<file path="src/rtl/energy_accumulator.sv">
// Windowed energy accumulator: measures master/worker toggle deltas and core
// activity over fixed-length windows and holds each result until acknowledged.
module energy_accumulator #(
    parameter int unsigned WINDOW    = 64,
    parameter int unsigned NUM_CORES = 5
) (
    input  logic        clk,
    input  logic        reset,
    input  logic        enable,
    input  logic [31:0] master_toggles,
    input  logic [31:0] worker_toggles,
    input  logic [2:0]  active_count,
    input  logic        report_ack,
    output logic        report_valid,
    output logic [31:0] master_delta,
    output logic [31:0] worker_delta,
    output logic [35:0] baseline,
    output logic [35:0] optimized,
    output logic [35:0] saved,
    output logic [23:0] active_sum,
    output logic [15:0] window_id,
    output logic        overrun
);

    typedef enum logic {IDLE, MEASURE} state_t;

    localparam logic [15:0] LAST_CYCLE = 16'(WINDOW - 1);
    localparam logic [35:0] CORES      = 36'(NUM_CORES);
    localparam logic [35:0] WORKERS    = 36'(NUM_CORES - 1);

    state_t      state;
    logic [15:0] cycle_count;
    logic [23:0] running_sum;
    logic [31:0] snap_master;
    logic [31:0] snap_worker;

    logic        window_end;
    logic [31:0] master_next;
    logic [31:0] worker_next;
    logic [23:0] sum_next;
    logic [35:0] baseline_next;
    logic [35:0] optimized_next;

    always_comb begin
        window_end     = (state == MEASURE) && (cycle_count == LAST_CYCLE);
        master_next    = master_toggles - snap_master;
        worker_next    = worker_toggles - snap_worker;
        sum_next       = running_sum + {21'b0, active_count};
        baseline_next  = {4'b0, master_next} * CORES;
        optimized_next = {4'b0, master_next} + ({4'b0, worker_next} * WORKERS);
    end

    always_ff @(posedge clk) begin
        if (reset) begin
            state        <= IDLE;
            cycle_count  <= '0;
            running_sum  <= '0;
            snap_master  <= '0;
            snap_worker  <= '0;
            report_valid <= 1'b0;
            master_delta <= '0;
            worker_delta <= '0;
            baseline     <= '0;
            optimized    <= '0;
            saved        <= '0;
            active_sum   <= '0;
            window_id    <= '0;
            overrun      <= 1'b0;
        end else begin
            // An ack clears the held report; a window end on the same edge reloads it below.
            if (report_ack)
                report_valid <= 1'b0;

            case (state)
                IDLE: begin
                    if (enable) begin
                        snap_master <= master_toggles;
                        snap_worker <= worker_toggles;
                        cycle_count <= '0;
                        running_sum <= '0;
                        state       <= MEASURE;
                    end
                end
                MEASURE: begin
                    if (window_end) begin
                        master_delta <= master_next;
                        worker_delta <= worker_next;
                        baseline     <= baseline_next;
                        optimized    <= optimized_next;
                        saved        <= baseline_next - optimized_next;
                        active_sum   <= sum_next;
                        report_valid <= 1'b1;
                        window_id    <= window_id + 16'd1;
                        if (report_valid && !report_ack)
                            overrun <= 1'b1;
                        snap_master  <= master_toggles;
                        snap_worker  <= worker_toggles;
                        cycle_count  <= '0;
                        running_sum  <= '0;
                        if (!enable)
                            state <= IDLE;
                    end else if (!enable) begin
                        state <= IDLE;
                    end else begin
                        running_sum <= sum_next;
                        cycle_count <= cycle_count + 16'd1;
                    end
                end
                default: state <= IDLE;
            endcase
        end
    end

endmodule
</file>
<file path="config.mk">
export PLATFORM = asap7
export DESIGN_NAME = energy_accumulator
export DESIGN_NICKNAME = d
export VERILOG_FILES = /design/src/rtl/energy_accumulator.sv
export SDC_FILE = /design/constraint.sdc
export NUM_CORES = 1
export LEC_CHECK = 0
export BUFFER_PORTS_ARGS = -buffer_cell BUFx2_ASAP7_75t_R
export CORE_MARGIN = 0.75
export CORE_UTILIZATION = 65
export CORNER = TC
export CTS_CLUSTER_SIZE = 20
export DETAILED_ROUTE_END_ITERATION = 7
export PLACE_DENSITY = 0.88
export REMOVE_ABC_BUFFERS = 1
export SLEW_MARGIN = 30
export SYNTH_ARGS = -nofsm -noshare
export SYNTH_HDL_FRONTEND = slang
export SYNTH_SLANG_ARGS = --single-unit
</file>
<file path="constraint.sdc">
# times in ps, capacitances in fF
create_clock -name clk -period 2450 [get_ports clk]
set_input_delay 367.5 -clock clk [delete_from_list [all_inputs] [get_ports clk]]
set_output_delay 367.5 -clock clk [all_outputs]
set_load 0.5 [all_outputs]
</file>
# After elaboration in Yosys (flattened, before gate mapping)
# Index checks and enable logic that the tools add are counted.
# op_classes
reduce_logical	7
add_sub_neg	7
n_eq_ne	4
mux	18
n_mul	1
bitwise_logic	1
# ops
operator	count
2-to-1 mux 32 bit	4
one-hot mux 32 bit (2 select lines)	2
2-to-1 mux 24 bit	3
subtractor 32 bit	2
2-to-1 mux 16 bit	3
one-hot mux 24 bit (2 select lines)	1
subtractor 35 x 35 -> 36 bit	1
adder 32 x 34 -> 35 bit	1
multiplier 32 x 3 -> 35 bit (second input constant)	1
adder 16 x 1 -> 16 bit (second input constant)	2
one-hot mux 16 bit (2 select lines)	1
adder 24 x 3 -> 24 bit	1
equality test 16 x 6 -> 1 bit (second input constant)	1
AND reduction 2 bit	3
2-to-1 mux 1 bit	4
inequality test 3 x 2 -> 1 bit (second input constant)	1
AND reduction 3 bit	1
logical AND 1 bit	2
inequality test 2 x 1 -> 1 bit (second input constant)	1
inequality test 2 bit (second input constant)	1
logical NOT 1 bit	1
NOT 1 bit	1
# word_totals
output_inout_bits	214
in_bits	71
wordCells	52
register_bits	318

# Longest topological paths before layout
# Gate-level depths: netlist of run 1.
# depth
word_depth	4
depth_mapped	28
mapped_depth_nobuf	27

# Least setup slack after synthesis of run 1
# No wires, ideal clock.
# synth_path
path_kind	input to register
start	input master_toggles[0]
end	register saved[33]
t_arrival_ps	1195.8
setup_time_ps	20.8
t_required_ps	2429.2
setup_slack_ps	1233.5
stages	27
cell_sequence	NOR2x1 -> FAx1 -> AO21x1 -> AO221x1 -> AND2x2 -> INVx2 -> XNOR2x2 -> FAx1 -> INVx1 -> NAND2x1 -> AND4x1 -> OR4x1 -> AO221x1 -> AND4x1 -> AO21x1 -> AND3x1 -> OA31x2 -> OA211x2 -> XNOR2x1 -> XNOR2x2 -> OR5x1 -> OA211x2 -> AND4x1 -> OA31x2 -> OA21x2 -> XNOR2x1 -> AOI21x1
# synth_via
elab_chain_cells	3
# synth_rtl
element	line	rtl
start: declaration	10	input logic [31:0] master_toggles,
subtractor 32 bit (*)	46	master_next = master_toggles - snap_master;
via master_next[4]	38	logic [31:0] master_next;
multiplier 32 x 3 -> 35 bit / adder 32 x 34 -> 35 bit (equally long branches)	49, 50	
subtractor 35 x 35 -> 36 bit (*)	90	saved <= baseline_next - optimized_next;
end signal: assignment	90	
end: declaration	19	output logic [35:0] saved,
# Mark *: on every way through the listed nets, which the timed path passes. The rest lies on a longest branch.
# A chain may end at the register's enable or synchronous reset.

# Final worst setup path of run 1
# Ends and elaborated chain as after synthesis.

==> implementation parameters, run 1 <==
Parameter                              Value

Status
  Status ... completed

Timing
  RSZ-0062 raised after global routing ... no
  Top achievable clock speed ... 817 MHz
  Sum of negative setup slack ... 0 ps
  Crit share post-route ... 0.500
  Final setup violating endpoints ... 0
  Number of endpoints with negative hold slack in the final report ... 0
  Min Hold Slack ... around 54 ps
  Normalized max-slew margin ... 0.224
  Worst Max-Slew Pin Slew ... around 250 ps
  Fin Clk Skew ... roughly 11 ps
  Final Critical Period ... between 1000 and 1500 ps
  Final slew viol count ... 0

CTS
  Number of buffers created by CTS ... 19
  Number of sinks handled by clock tree synthesis ... a little over 300
  Skew-Pair Late Insertion Delay ... approximately 95 ps
  CTS Buffer Depth ... 3
  Hold-fix buffers, CTS ... 0
  Master cell of the clock root buffer ... BUFx8_ASAP7_75t_R
  Worst-path clk slew ... ~15 ps
  Number of cells upsized or downsized after cts ... 0
  Clock tree from TritonCTS ... done
  Buffers inserted during post-CTS setup optimization ... 0
  Htree depth ... 1

Place
  HPWL after DPL ... 6.20 mm
  Gp weighted congestion ... ~0.6
  Input/output buffers ... 280
  Total placed instance area ... between 300 and 400 sq um

Synth
  Sequential share of the synthesized area ... 0.236
  Number of cells produced by synthesis ... 3129
  Synthesized cell area ... between 300 and 400 sq um
  Share of flip-flops with an asynchronous set or reset ... 0
  Number of synthesized register bits ... 310
  Average instance area after synthesis ... between 0.1 and 0.15 sq um
  Number of distinct library cell variants in the gate-level netlist after synthesis ... 52
  Synthesis Warnings ... 1
  Most instantiated flip-flop cell in the synthesis netlist ... DFFHQNx1_ASAP7_75t_R

Detailed routing
  Per-cell via count in the routed design ... roughly 8.4
  Final ANT Viol Nets ... 0
  Detailed-routing iteration count for the pre-antenna-repair pass ... 4
  Routed via count ... 29200
  Wire length reported by the detailed router ... 8.19 mm
  Wire length per cell after detailed routing ... 2.37 microns
  Initial DRC count ... 734
  DRC violation count after routing ... 0

Power
  Worst-case vdd ir drop ... 1.25 mV
  Share of total power in the clock network ... 0.121
  Overall power ... roughly 0.00089 W
  Flop pwr share ... 0.176
  Reported net switching power ... roughly 0.00036 W
  Switching part of the total power ... 0.405
  Cell area power density ... approximately 2200 nW/um^2
  Cell-internal power ... ~0.00053 W
  Share of total power in combinational logic ... 0.703
  Cell leakage power ... between 300 and 400 nW

Die
  Horizontal extent of the die ... 25.8 microns
  Cell row count ... between 80 and 90
  Area of the placeable core ... 583 sq um
  Initial core utilization ... 0.659
  Die outline area ... 665 sq um
  Number of placed I/O pins ... about 290
  Die Y-Extent ... 25.8 microns

Final layout
  Diode count ... 0
  Layout-stage area growth over the synthesis result ... 5.84%
  Fraction of layout cells with a size suffix above 1 ... 0.445
  Net count, final ... 3362
  Most frequent standard cell in the layout excluding fill and tap cells ... NAND2x1_ASAP7_75t_R
  Commonest cells after routing, fill and taps aside ... NAND2x1_ASAP7_75t_R, DFFHQNx1_ASAP7_75t_R, OA211x2_ASAP7_75t_R
  Final std cell area, no fill ... approximately 400 sq um

Setup path
  Crit path capture type ... flop
  Critical R2R Capture ... saved[33]
  Largest fanout on the critical path ... 10
  Setup slack, reg-to-reg ... around 1400 ps
  Source of the worst register-to-register timing path ... snap_master[0]
  Type of the setup path with the least slack ... in -> reg
  Kind of launch point of the worst setup path ... primary input
  Worst endpoint required time ... approximately 2500 ps
  Critical Path Start ... master_toggles[0]
  Data arrival at the endpoint of the critical path ... around 1300 ps
  Depth of the worst register-to-register path ... 27

GRT
  Remaining Overflow, GRT ... 0
  Number of global-route vias before repair ... ~26000
  GRT Util Overall ... 0.142
  Maximum number of pins on one net before global-route repair ... roughly 150
  Wire length of the first global-routing pass ... ~13 mm

Worst hold path
  Classification of the worst-slack hold path ... reg -> reg
  End point of the worst hold path ... overrun
  Hold depth ... 1
  Hold wc startpoint ... overrun

Flow run
  Max-cap viol count ... 0
flip-flops by register name, indices dropped and copies added (netlist names), 16 cells and up:
| name | flops |
|---|---|
| active_sum | 24 |
| cycle_count | 16 |
| optimized | 33 |
| master_delta | 32 |
| running_sum | 24 |
| snap_worker | 32 |
| snap_master | 32 |
| baseline | 33 |
| saved | 33 |
| worker_delta | 32 |
| window_id | 16 |
area by class of cell:
cell class                 count  area [sq um]
sequential                   310          90.4
tie                            4         0.175
clock inverter                 1         0.146
multi-input combinational   2358           267
timing repair buffer         295          23.8
clock buffer                  24          6.43
fill                        2982           177
inverter                     292          12.8
tap                          178          5.19
through the flow:
| stage | instances | util | setup slack [ps] |
|---|---|---|---|
| 4_1_cts | 3456 | 0.693 | 1236 |
| 6_report | 3462 | 0.697 | 1225 |
| 5_1_grt | 3462 | 0.697 | 1201 |
| 2_1_floorplan | 2964 | - | 1230 |
| 3_5_place_dp | 3431 | 0.682 | 1138 |
| 3_3_place_gp | 3431 | 0.682 | 1161 |
worst max-delay path: stages:
cell and delay [ps]:
BUFx2_ASAP7_75t_R 21, NOR2x1_ASAP7_75t_R 17, FAx1_ASAP7_75t_R 39, AO21x1_ASAP7_75t_R 39, AO221x1_ASAP7_75t_R 46, AND2x2_ASAP7_75t_R 36
INVx2_ASAP7_75t_R 25, XNOR2x2_ASAP7_75t_R 45, FAx1_ASAP7_75t_R 48, INVx1_ASAP7_75t_R 27, NAND2x1_ASAP7_75t_R 23, AND4x1_ASAP7_75t_R 32
OR4x1_ASAP7_75t_R 26, AO221x1_ASAP7_75t_R 27, AND4x1_ASAP7_75t_R 48, AO21x1_ASAP7_75t_R 37, AND3x1_ASAP7_75t_R 41, OA31x2_ASAP7_75t_R 38
OA211x2_ASAP7_75t_R 30, XNOR2x1_ASAP7_75t_R 29, XNOR2x2_ASAP7_75t_R 49, OR5x1_ASAP7_75t_R 44, OA211x2_ASAP7_75t_R 35, AND4x1_ASAP7_75t_R 23
OA31x2_ASAP7_75t_R 30, OA21x2_ASAP7_75t_R 28, XNOR2x1_ASAP7_75t_R 21, AOI21x1_ASAP7_75t_R 13
layer usage:
layer,vias up,wire (microns),global-route usage,share of wire
M4,222,1030,0.0340,0.13
M1,11200,-,-,-
M2,15800,2990,0.342,0.37
M7,-,0,0,0
M3,1982,4000,0.288,0.49
M5,0,163,0.0208,0.020
M6,0,0,0,0
cells in the mapped netlist, drive strengths merged, types with 28 or more instances:
library cell  count  area [sq um]
AND2            203          17.8
AND3            121          10.6
AND4             50          5.10
AO21            175          15.3
AO22             31          4.10
AO221            28          4.08
AOI21            52          6.07
BUF             168          13.3
DFFHQN          310          90.4
INV             292          12.8
MAJ              99          13.0
NAND2           356          31.1
NOR2             74          6.47
OA21             96          9.80
OA211           295          34.4
OAI21            60          7.00
OR2              73          6.39
OR3              92          8.06
OR4              41          4.21
XNOR2           208          33.5
XOR2            116          18.6
power groups by stage:
stage	Combinational (W)	Clock [W]	Sequential (W)
6_report	0.000628	0.000108	0.000158
5_1_grt	0.000651	0.000113	0.000157
4_1_cts	0.000624	0.000109	0.000158
3_5_place_dp	0.000624	0	0.000162
3_3_place_gp	0.000614	0	0.000162
2_1_floorplan	0.000567	0	0.000162
how the worst max path moves through the flow:
stage,depth (start not counted),to
floorplan,27,saved[29]
global placement,28,saved[29]
detailed placement,28,saved[29]
CTS,28,saved[33]
global route,28,saved[33]
finish,28,saved[33]
cells by family (layout without fill, tap and decap cells):
family | count (synthesis) | in the layout | synth area share
flops | 310 | 310 | 0.236
other cells | 1 | 4 | 0.000114
simple gates | 1059 | 1059 | 0.252
compound gates | 865 | 865 | 0.269
buf+inv | 460 | 612 | 0.0681
fa+ha+maj | 110 | 110 | 0.0397
xor+xnor | 324 | 324 | 0.136
(Power assumes the default switching activity.)
==> inputs of run 2 (changes only) <==
--- a/config.mk
+++ b/config.mk
@@ -7,11 +7,11 @@
 export LEC_CHECK = 0
 export BUFFER_PORTS_ARGS = -buffer_cell BUFx2_ASAP7_75t_R
 export CORE_MARGIN = 0.75
-export CORE_UTILIZATION = 65
+export CORE_UTILIZATION = 55
 export CORNER = TC
 export CTS_CLUSTER_SIZE = 20
 export DETAILED_ROUTE_END_ITERATION = 7
-export PLACE_DENSITY = 0.88
+export PLACE_DENSITY = 0.79
 export REMOVE_ABC_BUFFERS = 1
 export SLEW_MARGIN = 30
 export SYNTH_ARGS = -nofsm -noshare
==> constraint.sdc (replaced) <==
# times in ps, capacitances in fF
create_clock -name clk -period 1040 [get_ports clk]
set_input_delay 156 -clock clk [delete_from_list [all_inputs] [get_ports clk]]
set_output_delay 156 -clock clk [all_outputs]
set_load 0.5 [all_outputs]
==> implementation parameters, run 2 (same netlist as run 1, synthesis figures left out) <==
Parameter                              Value

Status
  Status ... completed

Final layout
  Fraction of the core area covered by cells at the end of the flow ... 0.593
  Fraction of layout cells with a size suffix above 1 ... 0.449
  Most frequent standard cell in the layout excluding fill and tap cells ... NAND2x1_ASAP7_75t_R
  Diode count ... 0
  Regs by FF count ... baseline (33), optimized (33), saved (33)
  Commonest cells after routing, fill and taps aside ... NAND2x1_ASAP7_75t_R, DFFHQNx1_ASAP7_75t_R, OA211x2_ASAP7_75t_R
  Layout-stage area growth over the synthesis result ... 6.92%
  Total of fill cells in the finished design ... 3633
  Filler-free cell count of the finished design ... roughly 3500
  Net count, final ... approximately 3400

Setup path
  Critical Path Most Common Cell ... AND4x1_ASAP7_75t_R
  Data arrival at the endpoint of the critical path ... 1012 ps
  Critical path's slowest cell ... XNOR2x2_ASAP7_75t_R
  Kind of launch point of the worst setup path ... primary input
  Type of the setup path with the least slack ... in -> reg
  Crit path capture type ... flop
  Critical Path Start ... master_toggles[0]
  Total buffers and inverters traversed by the critical path ... 3
  Largest stage delay on the critical path ... 50 ps
  Family of cells with the greatest summed delay on the critical path ... compound AO/OA/AOI/OAI gates
  Source of the worst register-to-register timing path ... snap_master[0]
  Largest fanout on the critical path ... 6
  Worst endpoint required time ... 1108 ps

Timing
  Top achievable clock speed ... about 1100 MHz
  Sum of negative setup slack ... 0 ps
  Crit share post-route ... 0.908
  Min Hold Slack ... about 54 ps
  Fin Clk Skew ... between 8 and 9 ps
  Worst Max-Slew Pin Slew ... 222 ps
  Number of endpoints with negative hold slack in the final report ... 0
  Final slew viol count ... 0
  Final Critical Period ... between 900 and 1000 ps
  RSZ-0062 raised after global routing ... no
  Final setup violating endpoints ... 0
  Normalized max-slew margin ... 0.307

CTS
  Hold-fix buffers, CTS ... 0
  Number of sinks handled by clock tree synthesis ... 310
  Number of cells upsized or downsized after cts ... 0
  Worst-path clk slew ... roughly 15 ps
  Buffers inserted during post-CTS setup optimization ... 0
  Clock tree from TritonCTS ... done
  Skew-Pair Late Insertion Delay ... slightly above 90 ps
  CTS Buffer Depth ... 3
  Master cell of the clock root buffer ... BUFx8_ASAP7_75t_R
  Htree depth ... 1
  Number of buffers created by CTS ... 20

Die
  Horizontal extent of the die ... ~28 microns
  Die outline area ... between 700 and 800 sq um
  Number of placed I/O pins ... roughly 290
  Initial core utilization ... 0.555
  Die Y-Extent ... between 20 and 30 microns
  Cell row count ... between 90 and 100
  Area of the placeable core ... between 600 and 700 sq um

GRT
  Remaining Overflow, GRT ... 0
  Maximum number of pins on one net before global-route repair ... around 180
  GRT Util Overall ... 0.126
  Number of global-route vias before repair ... about 26000
  Wire length of the first global-routing pass ... ~13 mm

Worst hold path
  Classification of the worst-slack hold path ... reg -> reg
  Hold wc startpoint ... overrun

Detailed routing
  Routed wl M4 ... about 970 microns
  DR WL M3 ... between 4 and 5 mm
  Wire length per cell after detailed routing ... 2.39 microns
  Routed via count ... just under 30000
  DRC violation count after routing ... 0
  Initial DRC count ... between 700 and 800
  Wire length the detailed router placed on M2 ... around 3.2 mm
  Per-cell via count in the routed design ... roughly 8.2
  Final ANT Viol Nets ... 0
  Detailed-routing iteration count for the pre-antenna-repair pass ... 4
  Wire length reported by the detailed router ... approximately 8.5 mm

Place
  HPWL after DPL ... 6.49 mm
  Input/output buffers ... 280
  Gp weighted congestion ... 0.591
  Placed Cells incl. Taps ... 3510

Power
  Cell leakage power ... ~370 nW
  Cell area power density ... 5210 nW/um^2
  Overall power ... 0.00214 W
  Worst-case vdd ir drop ... roughly 3.4 mV

Flow run
  Max-cap viol count ... 0
run 2: worst paths after layout:
| path | end | slack [ps] | cells past startpoint |
|---|---|---|---|
| max reg2reg | saved[33] | 111 | 27 |
| min reg2reg | overrun | 54 | 1 |
| min | overrun | 54 | 1 |
| max | saved[33] | 96 | 28 |
run 2: routing by layer:
metal | track usage | part of all wire
M2 | 0.316 | 0.38
M3 | 0.251 | 0.48
M4 | 0.0265 | 0.11
M5 | 0.0215 | 0.026
M6 | 0 | 0
M7 | 0 | 0
run 2: worst reg2reg max path: cells and delay by family (launching register included):
kind / cells / stage delay, ps
AOI/OAI and AO/OA: 10 / 316
xor gates and xnor gates: 4 / 138
adders and majority gates: 2 / 68
buffers and inverters: 2 / 31
DFF: 1 / 66
and+or+nand+nor: 9 / 286
run 2: cell type report:
cell class              count  area, sq um  area share
clock buffers              28         7.48      0.0182
clock inverters             3        0.248    0.000604
repair buffers            309         24.9      0.0606
multi-input cells        2358          267       0.651
well taps                 243         7.09      0.0173
flip-flops and latches    310         90.4       0.220
inverters                 292         12.8      0.0313
tie cells                   4        0.175    0.000426
run 2: per-stage QoR:
step / cell area [sq um] / worst slack, ps
after floorplan: 371 / 31.9
after global placement: 400 / 20.8
after detailed placement: 400 / 7.72
after CTS: 408 / 110
after global routing: 410 / 77.3
final: 410 / 95.9
run 2: report_power, final:
group	leakage, nW	internal, W	switching (W)
logic	285	0.000765	0.000722
clock network	11.9	0.000152	0.000128
registers	68.3	0.000361	0.0000103
total	366	0.00128	0.000860
==> inputs of run 3 (changes only) <==
--- a/config.mk
+++ b/config.mk
@@ -5,13 +5,14 @@
 export SDC_FILE = /design/constraint.sdc
 export NUM_CORES = 1
 export LEC_CHECK = 0
+export ABC_CLOCK_PERIOD_IN_PS = 1040
 export BUFFER_PORTS_ARGS = -buffer_cell BUFx2_ASAP7_75t_R
 export CORE_MARGIN = 0.75
 export CORE_UTILIZATION = 55
 export CORNER = TC
 export CTS_CLUSTER_SIZE = 20
 export DETAILED_ROUTE_END_ITERATION = 7
-export PLACE_DENSITY = 0.79
+export PLACE_DENSITY = 0.88
 export REMOVE_ABC_BUFFERS = 1
 export SLEW_MARGIN = 30
 export SYNTH_ARGS = -nofsm -noshare
==> implementation parameters, run 3 (same netlist as run 1, synthesis figures left out) <==
Parameter                              Value

Detailed routing
  Wire length reported by the detailed router ... 8.30 mm
  DRC violation count after routing ... 0
  Initial DRC count ... about 620
  Detailed-routing iteration count for the pre-antenna-repair pass ... 6
  Per-cell via count in the routed design ... 8.11
  Routed via count ... ~29000
  Final ANT Viol Nets ... 0
  Wire length per cell after detailed routing ... ~2.3 microns

Timing
  Top achievable clock speed ... approximately 1100 MHz
  RSZ-0062 raised after global routing ... no
  Final setup violating endpoints ... 0
  Crit share post-route ... 0.903
  Sum of negative setup slack ... 0 ps
  Final slew viol count ... 0
  Final Critical Period ... about 940 ps
  Normalized max-slew margin ... 0.313
  Worst Max-Slew Pin Slew ... 220 ps
  Number of endpoints with negative hold slack in the final report ... 0
  Fin Clk Skew ... around 12 ps

CTS
  Skew-Pair Late Insertion Delay ... between 90 and 100 ps
  Number of buffers created by CTS ... 20
  Hold-fix buffers, CTS ... 0
  CTS Buffer Depth ... 3
  Clock tree from TritonCTS ... done
  Buffers inserted during post-CTS setup optimization ... 0
  Number of sinks handled by clock tree synthesis ... 310
  Number of cells upsized or downsized after cts ... 0
  Htree depth ... 1
  Worst-path clk slew ... between 10 and 15 ps
  Master cell of the clock root buffer ... BUFx8_ASAP7_75t_R

Die
  Cell row count ... between 90 and 100
  Die Y-Extent ... between 20 and 30 microns
  Die outline area ... 779 sq um
  Initial core utilization ... 0.555
  Area of the placeable core ... approximately 700 sq um
  Number of placed I/O pins ... about 290
  Horizontal extent of the die ... around 28 microns

Final layout
  Fraction of layout cells with a size suffix above 1 ... 0.448
  Commonest cells after routing, fill and taps aside ... NAND2x1_ASAP7_75t_R, DFFHQNx1_ASAP7_75t_R, OA211x2_ASAP7_75t_R
  Final std cell area, no fill ... 410 sq um
  Most frequent standard cell in the layout excluding fill and tap cells ... NAND2x1_ASAP7_75t_R
  Net count, final ... roughly 3400
  Layout-stage area growth over the synthesis result ... 6.89%
  Total of fill cells in the finished design ... 3591
  Diode count ... 0
  Regs by FF count ... baseline (33), optimized (33), saved (33)

Place
  Total placed instance area ... approximately 400 sq um
  Gp weighted congestion ... just under 0.6
  Input/output buffers ... 280
  HPWL after DPL ... around 6.3 mm

Power
  Share of total power in combinational logic ... 0.699
  Cell-internal power ... 0.00126 W
  Cell leakage power ... between 300 and 400 nW
  Cell area power density ... just over 5000 nW/um^2
  Worst-case vdd ir drop ... about 3.2 mV
  Flop pwr share ... 0.175
  Reported net switching power ... approximately 0.00086 W
  Switching part of the total power ... 0.404
  Share of total power in the clock network ... 0.127

Setup path
  Data arrival at the endpoint of the critical path ... 1012 ps
  Setup slack, reg-to-reg ... ~110 ps
  Largest fanout on the critical path ... 7
  Type of the setup path with the least slack ... in -> reg
  Kind of launch point of the worst setup path ... primary input
  Largest stage delay on the critical path ... slightly below 50 ps
  Crit path capture type ... flop
  Critical path's slowest cell ... XNOR2x2_ASAP7_75t_R
  Depth of the worst register-to-register path ... 26
  Worst endpoint required time ... between 1000 and 1500 ps

Worst hold path
  Hold depth ... 1
  Classification of the worst-slack hold path ... reg -> reg

GRT
  GRT Util Overall ... 0.123
  Number of global-route vias before repair ... between 20000 and 30000
  Wire length of the first global-routing pass ... 12.7 mm
  Remaining Overflow, GRT ... 0
  Maximum number of pins on one net before global-route repair ... 217

Flow run
  Max-cap viol count ... 0

Status
  Status ... completed
==> run 3: layer usage <==
layer / up-vias / routed length, microns / global-route usage
M7: - / 0 / 0
M6: 0 / 0 / 0
M5: 0 / 259 / 0.0234
M4: 233 / 1000 / 0.0271
M3: 1764 / 3850 / 0.242
M2: 15600 / 3180 / 0.306
M1: 11200 / - / -
==> run 3: area by class of cell <==
type                            instances  area [sq um]  share of cell area
Tie cell                                4         0.175            0.000427
Clock inverter                          3         0.714             0.00174
Multi-Input combinational cell       2358           267               0.651
Inverter                              292          12.8              0.0313
Timing Repair Buffer                  307          24.8              0.0605
Tap cell                              243          7.09              0.0173
Clock buffer                           29          6.97              0.0170
Sequential cell                       310          90.4               0.220
==> run 3: per-stage QoR <==
step                instances  setup slack [ps]   util  hold WS, ps  total power (W)
detailed placement       3508              12.0  0.579         53.9          0.00186
global placement         3508              24.0  0.579         53.2          0.00184
floorplan                2964              31.9      -         51.0          0.00172
finish                   3546               101  0.593         53.6          0.00212
global route             3546              82.3  0.593         56.1          0.00219
CTS                      3540               110  0.590         53.9          0.00212
==> run 3: final timing paths <==
kind,end,start
min,overrun,overrun
max reg2reg,saved[29],snap_master[0]
min reg2reg,overrun,overrun
max,saved[29],master_toggles[0]
==> run 3: worst max-delay path: cells and delay by family <==
kind,cells,cell delay (ps)
AOI/OAI and AO/OA,6,200
buffers and inverters,2,39
xor gates and xnor gates,5,194
and+or+nand+nor,12,343
adders and majority gates,2,73
==> run 3: power by group through the flow <==
stage          clock, W  combinational (W)  sequential [W]
2_1_floorplan         0            0.00133        0.000381
3_3_place_gp          0            0.00146        0.000382
3_5_place_dp          0            0.00147        0.000382
4_1_cts        0.000272            0.00148        0.000371
5_1_grt        0.000283            0.00154        0.000371
6_report       0.000269            0.00148        0.000371
